Note: the PDK is modified. The flow below ran on IHP SG13G2 with a modified .lib file, in which the cells' delays, pin capacitances and power were randomly rescaled. The results are therefore not those of the original IHP SG13G2. The other PDK files (.lef, .gds, wire RC) are unchanged.

**config.mk**
```make
export PLATFORM = ihp-sg13g2
export DESIGN_NAME = t02_wb_ram_bridge
export DESIGN_NICKNAME = d
export VERILOG_FILES = /design/src/rtl/t02_wb_ram_bridge.sv
export SDC_FILE = /design/constraint.sdc
export NUM_CORES = 1
export LEC_CHECK = 0
export ABC_AREA = 1
export BUFFER_PORTS_ARGS = -buffer_cell sg13g2_buf_1
export CAP_MARGIN = 20
export CORE_AREA = 35 35 179 182
export DETAILED_ROUTE_END_ITERATION = 6
export DIE_AREA = 0 0 214 217
export LIB_FILES = /design/modified/sg13g2_stdcell_typ_1p20V_25C.lib
export PLACE_DENSITY = 0.65
export RECOVER_POWER = 25
export SYNTH_ARGS = -nofsm -noshare
export SYNTH_HDL_FRONTEND = slang
export SYNTH_SLANG_ARGS = --single-unit
```
**constraint.sdc**
```tcl
create_clock -name clk -period 2.75 [get_ports clk]
set_clock_uncertainty 0.15 [all_clocks]
set_input_delay 0.6875 -clock clk [delete_from_list [all_inputs] [get_ports clk]]
set_output_delay 0.6875 -clock clk [all_outputs]
set_load 0.1 [all_outputs]
```
**src/rtl/t02_wb_ram_bridge.sv**
```systemverilog
// rtl/t02_wb_ram_bridge.sv - core RAM request port to Wishbone-classic master bridge
//
// Converts one single-word core request (Ren/Wen level) into one Wishbone
// classic transaction. Only one transaction is ever outstanding.
//
// Optional feature macro: T02_BUS_TIMEOUT_EN
//   Defined   : ack wait is bounded by TIMEOUT_CYCLES BUS cycles. An expired
//               wait abandons the cycle, returns 32'hDEAD_BEEF on a read and
//               sets the sticky bus_err_o flag.
//   Undefined : BUS waits for ack indefinitely and bus_err_o does not exist.
//
// Parameters:
//   TIMEOUT_CYCLES - ack wait limit in BUS cycles (timeout build only)
//   SEL_MASK       - byte selects driven for every transaction
//
// Ports:
//   clk, rst                 - clock (rising edge), async active-high reset
//   ramaddr, ramstore        - core byte address / write data
//   Ren, Wen                 - core read / write request (level)
//   ramload                  - read data returned to the core
//   busy_o                   - request not yet complete (combinational)
//   wb_cyc_o .. wb_sel_o     - Wishbone master outputs
//   wb_dat_i, wb_ack_i       - Wishbone slave read data / acknowledge
//   bus_err_o                - sticky timeout flag (timeout build only)

module t02_wb_ram_bridge #(
    parameter int         TIMEOUT_CYCLES = 255,
    parameter logic [3:0] SEL_MASK       = 4'hF
) (
    input  logic        clk,
    input  logic        rst,
`ifdef T02_BUS_TIMEOUT_EN
    output logic        bus_err_o,
`endif
    input  logic [31:0] ramaddr,
    input  logic [31:0] ramstore,
    input  logic        Ren,
    input  logic        Wen,
    output logic [31:0] ramload,
    output logic        busy_o,
    output logic        wb_cyc_o,
    output logic        wb_stb_o,
    output logic        wb_we_o,
    output logic [31:0] wb_adr_o,
    output logic [31:0] wb_dat_o,
    output logic [3:0]  wb_sel_o,
    input  logic [31:0] wb_dat_i,
    input  logic        wb_ack_i
);

    typedef enum logic [1:0] {
        IDLE = 2'd0,
        BUS  = 2'd1,
        DONE = 2'd2
    } state_t;

    localparam logic [31:0] TIMEOUT_DATA = 32'hDEAD_BEEF;

    state_t state;
    state_t state_next;

    logic   req;
    logic   start;
    logic   ack_done;
    logic   timeout_hit;

    assign req      = Ren | Wen;
    assign start    = (state == IDLE) && req;
    assign ack_done = (state == BUS) && wb_ack_i;

`ifdef T02_BUS_TIMEOUT_EN
    // At least 8 bits, wider if the limit needs it.
    localparam int CNT_W = ($clog2(TIMEOUT_CYCLES + 1) > 8) ?
                           $clog2(TIMEOUT_CYCLES + 1) : 8;

    logic [CNT_W-1:0] tmo_cnt;

    // The counter holds the number of ack-less BUS cycles already finished,
    // so the limit is reached on the edge closing the TIMEOUT_CYCLES-th one.
    // An ack on that same edge takes priority and completes normally.
    assign timeout_hit = (state == BUS) && !wb_ack_i &&
                         (tmo_cnt == CNT_W'(TIMEOUT_CYCLES - 1));

    always_ff @(posedge clk or posedge rst) begin
        if (rst) begin
            tmo_cnt   <= '0;
            bus_err_o <= 1'b0;
        end else begin
            if (start) begin
                tmo_cnt <= '0;
            end else if ((state == BUS) && !wb_ack_i) begin
                tmo_cnt <= tmo_cnt + 1'b1;
            end
            if (timeout_hit) begin
                bus_err_o <= 1'b1;
            end
        end
    end
`else
    assign timeout_hit = 1'b0;

    // The limit only matters in the timeout build.
    logic unused_timeout_cfg;
    assign unused_timeout_cfg = ^TIMEOUT_CYCLES;
`endif

    // State register.
    always_ff @(posedge clk or posedge rst) begin
        if (rst) begin
            state <= IDLE;
        end else begin
            state <= state_next;
        end
    end

    // Next-state logic.
    always_comb begin
        state_next = state;
        case (state)
            IDLE: begin
                if (req) begin
                    state_next = BUS;
                end
            end
            BUS: begin
                if (ack_done || timeout_hit) begin
                    state_next = DONE;
                end
            end
            DONE: begin
                // Requests held over from the finished transaction are
                // not accepted here; the core re-arms after seeing busy_o=0.
                state_next = IDLE;
            end
            default: begin
                state_next = IDLE;
            end
        endcase
    end

    // Reset also forces busy low so the core sees the aborted request
    // immediately, in step with the asynchronous drop of cyc/stb.
    assign busy_o = !rst && (start || (state == BUS));

    // Wishbone outputs and read data register.
    always_ff @(posedge clk or posedge rst) begin
        if (rst) begin
            wb_cyc_o <= 1'b0;
            wb_stb_o <= 1'b0;
            wb_we_o  <= 1'b0;
            wb_adr_o <= '0;
            wb_dat_o <= '0;
            wb_sel_o <= '0;
            ramload  <= '0;
        end else begin
            if (start) begin
                // Wen wins when both are raised: the cycle becomes a write.
                wb_adr_o <= ramaddr;
                wb_dat_o <= ramstore;
                wb_we_o  <= Wen;
                wb_cyc_o <= 1'b1;
                wb_stb_o <= 1'b1;
                wb_sel_o <= SEL_MASK;
            end else if (ack_done || timeout_hit) begin
                wb_cyc_o <= 1'b0;
                wb_stb_o <= 1'b0;
                wb_we_o  <= 1'b0;
                wb_sel_o <= '0;
                if (!wb_we_o) begin
                    ramload <= ack_done ? wb_dat_i : TIMEOUT_DATA;
                end
            end
        end
    end

endmodule

```
**ihp-sg13g2_excerpts/config.mk**
```make
# Excerpt of ihp-sg13g2/config.mk
# A value set with ?= is a default, which the design's own settings replace.
export DONT_USE_CELLS += \
sg13g2_lgcp_1 \
sg13g2_sighold \
sg13g2_slgcp_1 \
sg13g2_dfrbp_2
export IO_PLACER_V ?= Metal2
export IO_PLACER_H ?= Metal3
export MIN_ROUTING_LAYER    ?= Metal2
export MAX_ROUTING_LAYER    ?= Metal5
```
**ihp-sg13g2_excerpts/tech.lef**
```lef
# Excerpt of ihp-sg13g2/lef/sg13g2_tech.lef
LAYER Metal2
  TYPE ROUTING ;
  DIRECTION VERTICAL ;
  PITCH 0.48 ;
  WIDTH 0.20 ;
END Metal2
LAYER Metal3
  TYPE ROUTING ;
  DIRECTION HORIZONTAL ;
  PITCH 0.42 ;
  WIDTH 0.20 ;
END Metal3
LAYER Metal4
  TYPE ROUTING ;
  DIRECTION VERTICAL ;
  PITCH 0.48 ;
  WIDTH 0.20 ;
END Metal4
LAYER Metal5
  TYPE ROUTING ;
  DIRECTION HORIZONTAL ;
  PITCH 0.42 ;
  WIDTH 0.20 ;
END Metal5
# Excerpt of ihp-sg13g2/lef/sg13g2_stdcell.lef
SITE CoreSite
  CLASS CORE ;
  SIZE 0.48 BY 3.78 ;
END CoreSite
```
**ihp-sg13g2_excerpts/setRC.tcl**
```tcl
# Excerpt of ihp-sg13g2/setRC.tcl
# kohm/um and pF/um, for estimates until the routed wires are extracted.
set_layer_rc -layer Metal2 -resistance 2.53519E-03 -capacitance 1.69121E-04
set_layer_rc -layer Metal3 -resistance 1.54329E-03 -capacitance 1.82832E-04
set_layer_rc -layer Metal4 -resistance 6.31424E-04 -capacitance 1.66454E-04
set_layer_rc -layer Metal5 -resistance 6.84051E-04 -capacitance 8.57431E-05
set_wire_rc -signal -resistance 2.07259E-03 -capacitance 1.73072E-04
set_wire_rc -clock -resistance 2.48603E-03 -capacitance 1.44812E-04
```
**ihp-sg13g2_excerpts/modified/cells.lib**
```liberty
/* Modified .lib (not the original IHP SG13G2 values) */
/* An excerpt, not the whole library; the values are the modified ones that the flow read. Cells:
   for some kinds of gate, the type with the most instances after synthesis (run 1). It also covers
   part of the worst setup path after synthesis (run 1). Some of that path's arcs have their delay
   table, with only the index points near the path's slews and loads. The other tables are samples,
   cut to their first index points. Other cells, attributes and tables are omitted. */
/* /design/modified/sg13g2_stdcell_typ_1p20V_25C.lib (modified) */
library (sg13g2_stdcell_typ_1p20V_25C) {
  delay_model : table_lookup;
  capacitive_load_unit (1,pf);
  leakage_power_unit : "1pW";
  time_unit : "1ns";
  voltage_unit : "1V";
  nom_voltage : 1.2;
  power_lut_template (POWER_7x7ds1) {
    variable_1 : input_transition_time;
    variable_2 : total_output_net_capacitance;
  }
  lu_table_template (TIMING_DELAY_7x7ds1) {
    variable_1 : input_net_transition;
    variable_2 : total_output_net_capacitance;
  }
  power_lut_template (passive_POWER_7x1ds1) {
    variable_1 : input_transition_time;
  }
  cell (sg13g2_a21oi_1) {
    area : 9.072;
    cell_leakage_power : 58.3833;
    pin (Y) {
      direction : "output";
      function : "!((A1*A2)+B1)";
      max_capacitance : 0.3;
      timing () {
        related_pin : "A1";
        timing_sense : negative_unate;
        timing_type : combinational;
        cell_rise (TIMING_DELAY_7x7ds1) {
          index_1 ("0.0186, 0.0966");
          index_2 ("0.0648, 0.108");
          values ( \
            "0.434351, 0.693", \
            "0.468804, 0.72806" \
          );
        }
      }
    }
    pin (A1) {
      direction : "input";
      capacitance : 0.00355643;
    }
    pin (A2) {
      direction : "input";
      capacitance : 0.0035984;
    }
    pin (B1) {
      direction : "input";
      capacitance : 0.00339638;
    }
  }
  cell (sg13g2_buf_2) {
    area : 9.072;
    cell_leakage_power : 85.3261;
    pin (X) {
      direction : "output";
      function : "A";
      max_capacitance : 0.6;
    }
    pin (A) {
      direction : "input";
      capacitance : 0.00332646;
    }
  }
  cell (sg13g2_buf_8) {
    area : 23.5872;
    pin (X) {
      direction : "output";
      function : "A";
      max_capacitance : 2.4;
      timing () {
        related_pin : "A";
        timing_sense : positive_unate;
        timing_type : combinational;
        cell_rise (TIMING_DELAY_7x7ds1) {
          index_1 ("0.0186, 0.0966");
          index_2 ("0.001, 0.1872");
          values ( \
            "0.0514008, 0.118414", \
            "0.0861842, 0.154279" \
          );
        }
      }
    }
    pin (A) {
      direction : "input";
      capacitance : 0.0108785;
    }
  }
  cell (sg13g2_dfrbpq_1) {
    area : 48.9888;
    cell_leakage_power : 408.413;
    pin (Q) {
      direction : "output";
      function : "IQ";
      max_capacitance : 0.3;
      timing () {
        related_pin : "CLK";
        timing_sense : non_unate;
        timing_type : rising_edge;
        cell_rise (TIMING_DELAY_7x7ds1) {
          index_1 ("0.0186, 0.0966");
          index_2 ("0.001, 0.0234, 0.039");
          values ( \
            "0.14537, 0.206047, 0.246331", \
            "0.180311, 0.241523, 0.281915" \
          );
        }
      }
    }
    pin (CLK) {
      direction : "input";
      capacitance : 0.0034344;
      internal_power () {
        rise_power (passive_POWER_7x1ds1) {
          index_1 ("0.0186, 0.0966, 0.174");
          values ( \
            "0.0163493, 0.0157775, 0.0158166" \
          );
        }
      }
    }
    pin (D) {
      direction : "input";
      capacitance : 0.00176033;
    }
    pin (RESET_B) {
      direction : "input";
      capacitance : 0.00630746;
    }
    ff (IQ,IQN) {
      clear : "RESET_B'";
      clocked_on : "CLK";
      next_state : "D";
    }
  }
  cell (sg13g2_inv_1) {
    area : 5.4432;
    cell_leakage_power : 27.0914;
    pin (Y) {
      direction : "output";
      function : "!(A)";
      max_capacitance : 0.3;
      timing () {
        related_pin : "A";
        timing_sense : negative_unate;
        timing_type : combinational;
        cell_fall (TIMING_DELAY_7x7ds1) {
          index_1 ("0.0186, 0.0966, 0.174");
          index_2 ("0.001, 0.0234");
          values ( \
            "0.0172989, 0.0627689", \
            "0.0345253, 0.102529", \
            "0.0438539, 0.132149" \
          );
        }
      }
    }
    pin (A) {
      direction : "input";
      capacitance : 0.0028101;
    }
  }
  cell (sg13g2_mux2_1) {
    area : 18.144;
    cell_leakage_power : 108.389;
    pin (X) {
      direction : "output";
      function : "(!S*A0)+(S*A1)";
      max_capacitance : 0.3;
      timing () {
        related_pin : "A0";
        timing_sense : positive_unate;
        timing_type : combinational;
        cell_rise (TIMING_DELAY_7x7ds1) {
          index_1 ("0.0186, 0.0966");
          index_2 ("0.001, 0.0234");
          values ( \
            "0.0629876, 0.119291", \
            "0.0913016, 0.14787" \
          );
        }
      }
      internal_power () {
        related_pin : "S";
        rise_power (POWER_7x7ds1) {
          index_1 ("0.0186, 0.0966");
          index_2 ("0.001, 0.0234, 0.039");
          values ( \
            "0.011346, 0.0118217, 0.0118561", \
            "0.0112318, 0.0116834, 0.0117564" \
          );
        }
      }
    }
    pin (A0) {
      direction : "input";
      capacitance : 0.00291958;
    }
    pin (A1) {
      direction : "input";
      capacitance : 0.00302884;
    }
    pin (S) {
      direction : "input";
      capacitance : 0.00530283;
    }
  }
  cell (sg13g2_nand2_2) {
    area : 10.8864;
    cell_leakage_power : 61.0261;
    pin (Y) {
      direction : "output";
      function : "!(A*B)";
      max_capacitance : 0.6;
      timing () {
        related_pin : "A";
        timing_sense : negative_unate;
        timing_type : combinational;
        cell_rise (TIMING_DELAY_7x7ds1) {
          index_1 ("0.0186, 0.0966, 0.174");
          index_2 ("0.001, 0.0468, 0.078");
          values ( \
            "0.0241249, 0.102298, 0.153478", \
            "0.0459868, 0.152635, 0.205591", \
            "0.0565501, 0.192296, 0.251521" \
          );
        }
      }
    }
    pin (A) {
      direction : "input";
      capacitance : 0.00682178;
    }
    pin (B) {
      direction : "input";
      capacitance : 0.00697002;
    }
  }
  cell (sg13g2_nor2_1) {
    area : 7.2576;
    cell_leakage_power : 38.974;
    pin (Y) {
      direction : "output";
      function : "!(A+B)";
      max_capacitance : 0.3;
      timing () {
        related_pin : "A";
        timing_sense : negative_unate;
        timing_type : combinational;
        cell_fall (TIMING_DELAY_7x7ds1) {
          index_1 ("0.0186, 0.0966");
          index_2 ("0.001, 0.0234");
          values ( \
            "0.0216264, 0.0659272", \
            "0.0442356, 0.105992" \
          );
        }
      }
      internal_power () {
        related_pin : "B";
        rise_power (POWER_7x7ds1) {
          index_1 ("0.0186, 0.0966, 0.174");
          index_2 ("0.001, 0.0234");
          values ( \
            "0.00227585, 0.00270153", \
            "0.00219086, 0.00244346", \
            "0.00234786, 0.00242092" \
          );
        }
      }
    }
    pin (A) {
      direction : "input";
      capacitance : 0.00301027;
    }
    pin (B) {
      direction : "input";
      capacitance : 0.00288987;
    }
  }
  cell (sg13g2_nor2_2) {
    area : 10.8864;
    pin (Y) {
      direction : "output";
      function : "!(A+B)";
      max_capacitance : 0.3;
      timing () {
        related_pin : "A";
        timing_sense : negative_unate;
        timing_type : combinational;
        cell_rise (TIMING_DELAY_7x7ds1) {
          index_1 ("0.0186, 0.0966");
          index_2 ("0.001, 0.0234");
          values ( \
            "0.0338794, 0.0913346", \
            "0.0539462, 0.117732" \
          );
        }
      }
    }
    pin (A) {
      direction : "input";
      capacitance : 0.00574529;
    }
    pin (B) {
      direction : "input";
      capacitance : 0.00554828;
    }
  }
  cell (sg13g2_o21ai_1) {
    area : 9.072;
    cell_leakage_power : 67.1192;
    pin (Y) {
      direction : "output";
      function : "!((A1+A2)*B1)";
      max_capacitance : 0.3;
      timing () {
        related_pin : "A1";
        timing_sense : negative_unate;
        timing_type : combinational;
        cell_rise (TIMING_DELAY_7x7ds1) {
          index_1 ("0.0186, 0.0966, 0.174");
          index_2 ("0.001, 0.0234");
          values ( \
            "0.0568153, 0.190083", \
            "0.0810461, 0.217627", \
            "0.0968014, 0.2412" \
          );
        }
      }
    }
    pin (A1) {
      direction : "input";
      capacitance : 0.00397843;
    }
    pin (A2) {
      direction : "input";
      capacitance : 0.00394191;
    }
    pin (B1) {
      direction : "input";
      capacitance : 0.00378736;
    }
  }
}
```
# results with the modified .lib
### Cells and area after synthesis (run 1), for the excerpt's cell types

Instances and area:

| cell type | count | area (µm²) |
|---|---|---|
| dfrbpq_1 | 100 | 4898.9 |
| nor2_1 | 100 | 725.8 |
| mux2_1 | 64 | 1161.2 |
| inv_1 | 10 | 54.4 |
| buf_2 | 9 | 81.6 |
| buf_8 | 4 | 94.3 |
| nand2_2 | 1 | 10.9 |
| nor2_2 | 1 | 10.9 |
| a21oi_1 | 1 | 9.1 |
| o21ai_1 | 1 | 9.1 |
| other types (6) | 11 | 94.3 |
| total | 302 | 7150.6 |

### Cell delays on the worst setup path before layout (run 1)

No wires, ideal clock.

| start of the path | value |
|---|---|
| path kind | input to output |
| input arrival | 0.6875 ns |

Arcs:

| cell type | pins | edges | input transition (ns) | output load (pF) | arc delay (ns) |
|---|---|---|---|---|---|
| nor2_1 | A to Y | rise to fall | 0.0000 | 0.0058 | 0.0248 |
| nor2_2 | A to Y | fall to rise | 0.0215 | 0.0212 | 0.0867 |
| buf_8 | A to X | rise to rise | 0.0902 | 0.0657 | 0.1070 |
| inv_1 | A to Y | rise to fall | 0.0444 | 0.0073 | 0.0378 |
| a21oi_1 | A1 to Y | fall to rise | 0.0289 | 0.1000 | 0.6497 |

| end of the path | value |
|---|---|
| arrival | 1.5935 ns |
| required time | 1.9125 ns |
| slack | 0.3190 ns |

# results with the modified .lib
==> metrics.txt, run 1 <==
post-layout min period around 2300 ps; DP Area between 0.008 and 0.009 mm2; Synth Register Bits 100; Critical-path top delay cell buf_1; WL Metal4 around 50 um; Layout Nets 642; commonest non-fill, non-tap cells in the layout buf_1 (238), nor2_1 (101), dfrbpq_1 (100); CP endpoint kind output port; final setup violation count 0; vias in the first global route 3302; Max Cap Viol 0; P_leak ~360 nW; Root Driver buf_8; area leader, netlist dfrbpq_1; CTS tree built; number of max-fanout violations in the final report 1; Peak Freq 442 MHz; detailed placer's ending HPWL 16700 um; Slew Limit Fails 0; Synth Area per Inst 23.7 um2; Total GRT Usage 5.53%; share of layout cells above drive strength 1 under 10%; Synth Net Count a little over 400; Core Footprint roughly 0.021 mm2; worst-path maximum fanout 5; DRC viols 0; FP Rows 38; Final ANT Viol Nets 0; initial core utilization 34.7%; n_taps 0; first-pass GRT wire length 27200 um; vias about 2.9k; Final Cell Area 0.00951 mm2; Metal3 routed wirelength around 9200 um; initial antenna violation count 0; failing checks fanout limit; Routed Wire Length 19400 um; Critical Path RT 1910 ps; CP Cell Sequence buf_1 -> nor2_1 -> nor2_1 -> inv_1 -> a21oi_1 -> buf_1; Clock transition at path regs 30 ps; VDD IR max 0.00681 V; I/O Pins 205; Vias/cell 5.24; post_cts resized 0; Die ar. 0.0464 mm2; remaining global-route overflow 0; Final period util 82.3%; Slowest Stage Delay on Critical Path 330 ps; leading cell type in the layout, fill and taps excluded buf_1; Worst Path Class, Setup input pin to output port; post-synth cell types 16; DR WL/cell between 30 and 40 um; CP arrival 1420 ps; Clk Latency, worst-skew pair 300 ps; clk sinks 100; # Post-CTS Setup Buffers 0; Metal2 WL 10200 um; Num CTS Buffers 17; DRT iter0 DRCs 104; CP Launch Type input pin; Port Buffers ~200; post-synthesis sequential area ratio 68.5%; H-tree depth 4; Max-slew headroom 82.7%; drt pass-1 iters 4; largest net degree at the start of global routing 17; status finished, violations left; synth warn 1; pwr dens 1150 mW/mm2; Synth top area share 68.5%; Worst Hold Class flip-flop to flip-flop; Setup TNS 0 ps; synthesized area 0.00715 mm2; Worst Tran Pin Value 434 ps; Synth-to-Final Area Change 33.0%; cells after synthesis 302; CTS max path bufs 2; RSZ-0062 raised after global routing no; Ant. Diodes 0; RePlAce Congestion 0.591; die height 217 um; Final Hold Viols 0; Synth area leaders dfrbpq_1 (69%), mux2_1 (16%), nor2_1 (10%); Die Width 214 um; hold_buf cts 0
power by group:
group | switching [mW] | internal [mW]
clock | 0.512 | 1.67
combinational | 3.17 | 1.02
sequential | 0.242 | 4.35
area by class of cell:
cell class	count	area, um2
multi-input cells	173	1970
flip-flops and latches	100	4900
repair buffers	238	1730
clock buffers	29	858
fillers	1218	11100
inverters	11	59.9
state kept, by name, summed over array words and instances, names as in the netlist:
name      count
wb_we_o       1
wb_dat_o     32
wb_adr_o     32
wb_sel_o      1
ramload      32
state         2
per-stage QoR:
stage | std cells | utilization (%) | hold slack (ps) | total power, mW | setup WS (ps)
detailed placement | 522 | 42.1 | 118 | 8.87 | 545
global route | 551 | 46.1 | 140 | 11.3 | 380
global placement | 522 | 42.1 | 118 | 8.84 | 546
finish | 551 | 46.1 | 128 | 11.0 | 488
CTS | 551 | 46.3 | 128 | 11.1 | 544
floorplan | 302 | - | 96.1 | 8.04 | 319
metal layers:
metal   GRT usage, %  share of wire, %
Metal4             0              0.26
Metal5             0                 0
Metal3          9.23                47
Metal2          13.2                53
worst max-delay path, delay by kind of cell:
family	cells	cell delay, ps
buf+inv	3	470
compound gates	1	80
simple gates	2	180
synth_stat cells, drive strengths merged:
cell / instances
a21oi: 1
buf: 18
dfrbpq: 100
inv: 11
mux2: 64
nand2: 2
nor2: 101
nor2b: 1
nor3: 3
o21ai: 1
cell families after synthesis:
group	Yosys count	synth area share [%]
mux	64	16.2
simple gates	107	11.2
buf+inv	29	3.83
compound gates	2	0.254
flops	100	68.5
worst paths after layout:
path	start	to	slack [ps]	cells past startpoint
setup / recovery	Wen	busy_o	490	6
hold / removal	ramload[12]	ramload[12]	130	2
setup reg to reg	state[0]	wb_adr_o[23]	1030	8
hold reg to reg	ramload[12]	ramload[12]	130	2
max in group asynchronous	rst	wb_adr_o[25]	1020	5
min in group asynchronous	rst	wb_dat_o[27]	610	2
(Power assumes the default switching activity.)
==> inputs of run 2 (changes only) <==
- PLACE_DENSITY: 0.65 -> default
- clock period: 2.75 -> 2.3 ns (I/O delays scaled with it)
# results with the modified .lib
==> metrics.txt, run 2 (synthesis gave the netlist of run 1 again) <==
Setup TNS 0 ps; Int Power ~8.4 mW; Ant. Diodes 0; Routed Wire Length slightly below 20000 um; worst hold endpoint state[1]; WP buf/inv 3; Clock transition at path regs 30 ps; Metal2 WL a little over 10000 um; hold_buf cts 0; # Post-CTS Setup Buffers 0; CP endpoint kind output port; sw frac 35.8%; final setup violation count 0; CP Launch Type input pin; post_cts resized 0; RR Endpoint wb_dat_o[14]; n_taps 0; failing checks fanout limit; VDD IR max 0.0105 V; dpl cells 524; initial antenna violation count 0; Worst Path Class, Setup input pin to output port; remaining global-route overflow 0; status finished, violations left; leading cell type in the layout, fill and taps excluded buf_1; number of max-fanout violations in the final report 1; Die ar. 0.0464 mm2; first-pass GRT wire length 27100 um; Metal3 routed wirelength between 9000 and 10000 um; Max-slew headroom between 80 and 90%; non-filler instance count after layout around 550; CP arrival 1200 ps; NetSw approximately 4.7 mW; initial core utilization between 30% and 40%; Worst Reg-to-Reg Cells 7; clock group share of total power between 10% and 20%; Core Footprint 0.0206 mm2; DRT iter0 DRCs 137; CTS tree built; Slew Limit Fails 0; Final Hold Viols 0; Layout Nets approximately 640; vias in the first global route 3135; FP Rows 38; WL Metal4 94 um; Worst Hold Class flip-flop to flip-flop; CP Cell Sequence buf_1 -> nor2_1 -> nor2_2 -> inv_1 -> a21oi_1 -> buf_2; share of layout cells above drive strength 1 6.15%; P_leak around 360 nW; die height 217 um; H-tree depth 4; Comb power frac a little under two fifths; Synth-to-Final Area Change 33.3%; Max Cap Viol 0; commonest non-fill, non-tap cells in the layout buf_1 (237), nor2_1 (100), dfrbpq_1 (100); Num CTS Buffers 17; detailed placer's ending HPWL 16700 um; reg2reg start state[0]; Worst Tran Pin Value 430 ps; Clk Latency, worst-skew pair 300 ps; Total GRT Usage roughly 5.6%; drt pass-1 iters 4; Critical-path top delay cell buf_2; R2R Setup Slk ~730 ps; Slowest Stage Delay on Critical Path 220 ps; RePlAce Congestion 0.599; worst setup path startpoint Wen; post-layout min period 1920 ps; Sequential Power Share 41.9%; Peak Freq around 520 MHz; largest net degree at the start of global routing 17; RSZ-0062 raised after global routing no; Final ANT Viol Nets 0; clk sinks 100; HP Start state[1]; worst-path maximum fanout 7; Final period util 83.5%; Crit path max-delay family buffers and inverters; CTS max path bufs 2; Worst Hold Depth 1; vias 2839; Vias/cell 5.13; Largest regs ramload: 32 flops, wb_adr_o: 32 flops, wb_dat_o: 32 flops; I/O Pins 205; pwr dens 1370 mW/mm2; DR WL/cell between 30 and 40 um; DRC viols 0; Critical Path RT roughly 1600 ps; Die Width 214 um; Port Buffers 204; Root Driver buf_8
-- run 2: cell types whose count changed in the layout (fill, tap and decap cells not counted), sizes merged --
| cell | change |
|---|---|
| buf | +2 |
-- run 2: per-layer routing --
metal	global-route usage (%)	share of wire [%]	up-vias
Metal3	9.36	47	26
Metal2	13.2	52	1269
Metal4	0	0.48	0
Metal5	0	0	-
Metal1	-	-	1544
-- run 2: cell type report --
| type | instances | area, um2 |
|---|---|---|
| clock buffer | 29 | 858 |
| fill | 1171 | 11100 |
| inverter | 11 | 59.9 |
| multi-input combinational | 173 | 1970 |
| sequential | 100 | 4900 |
| timing repair buffer | 240 | 1750 |
-- run 2: through the flow --
step	util (%)	cell area, um2	hold slack, ps	total power [mW]	setup slack (ps)
after global placement	42.2	8690	117	10.6	373
final	46.3	9530	123	13.1	379
after detailed placement	42.2	8690	115	10.6	361
after CTS	46.3	9550	122	13.2	363
after global routing	46.3	9530	138	13.5	315
after floorplan	-	7150	96.1	9.62	94.0
-- run 2: worst max path at each step --
stage	cells past startpoint	end	slack, ps
3_5_place_dp	6	busy_o	360
3_3_place_gp	6	busy_o	370
5_1_grt	6	busy_o	320
6_report	6	busy_o	380
2_1_floorplan	5	busy_o	90
4_1_cts	6	busy_o	360
-- run 2: power by group through the flow --
| stage | Sequential (mW) | Combinational, mW | Clock (mW) |
|---|---|---|---|
| 5_1_grt | 5.57 | 5.20 | 2.71 |
| 3_5_place_dp | 5.53 | 5.07 | 0 |
| 2_1_floorplan | 8.35 | 1.27 | 0 |
| 4_1_cts | 5.51 | 5.08 | 2.65 |
| 3_3_place_gp | 5.52 | 5.05 | 0 |
| 6_report | 5.50 | 5.01 | 2.60 |
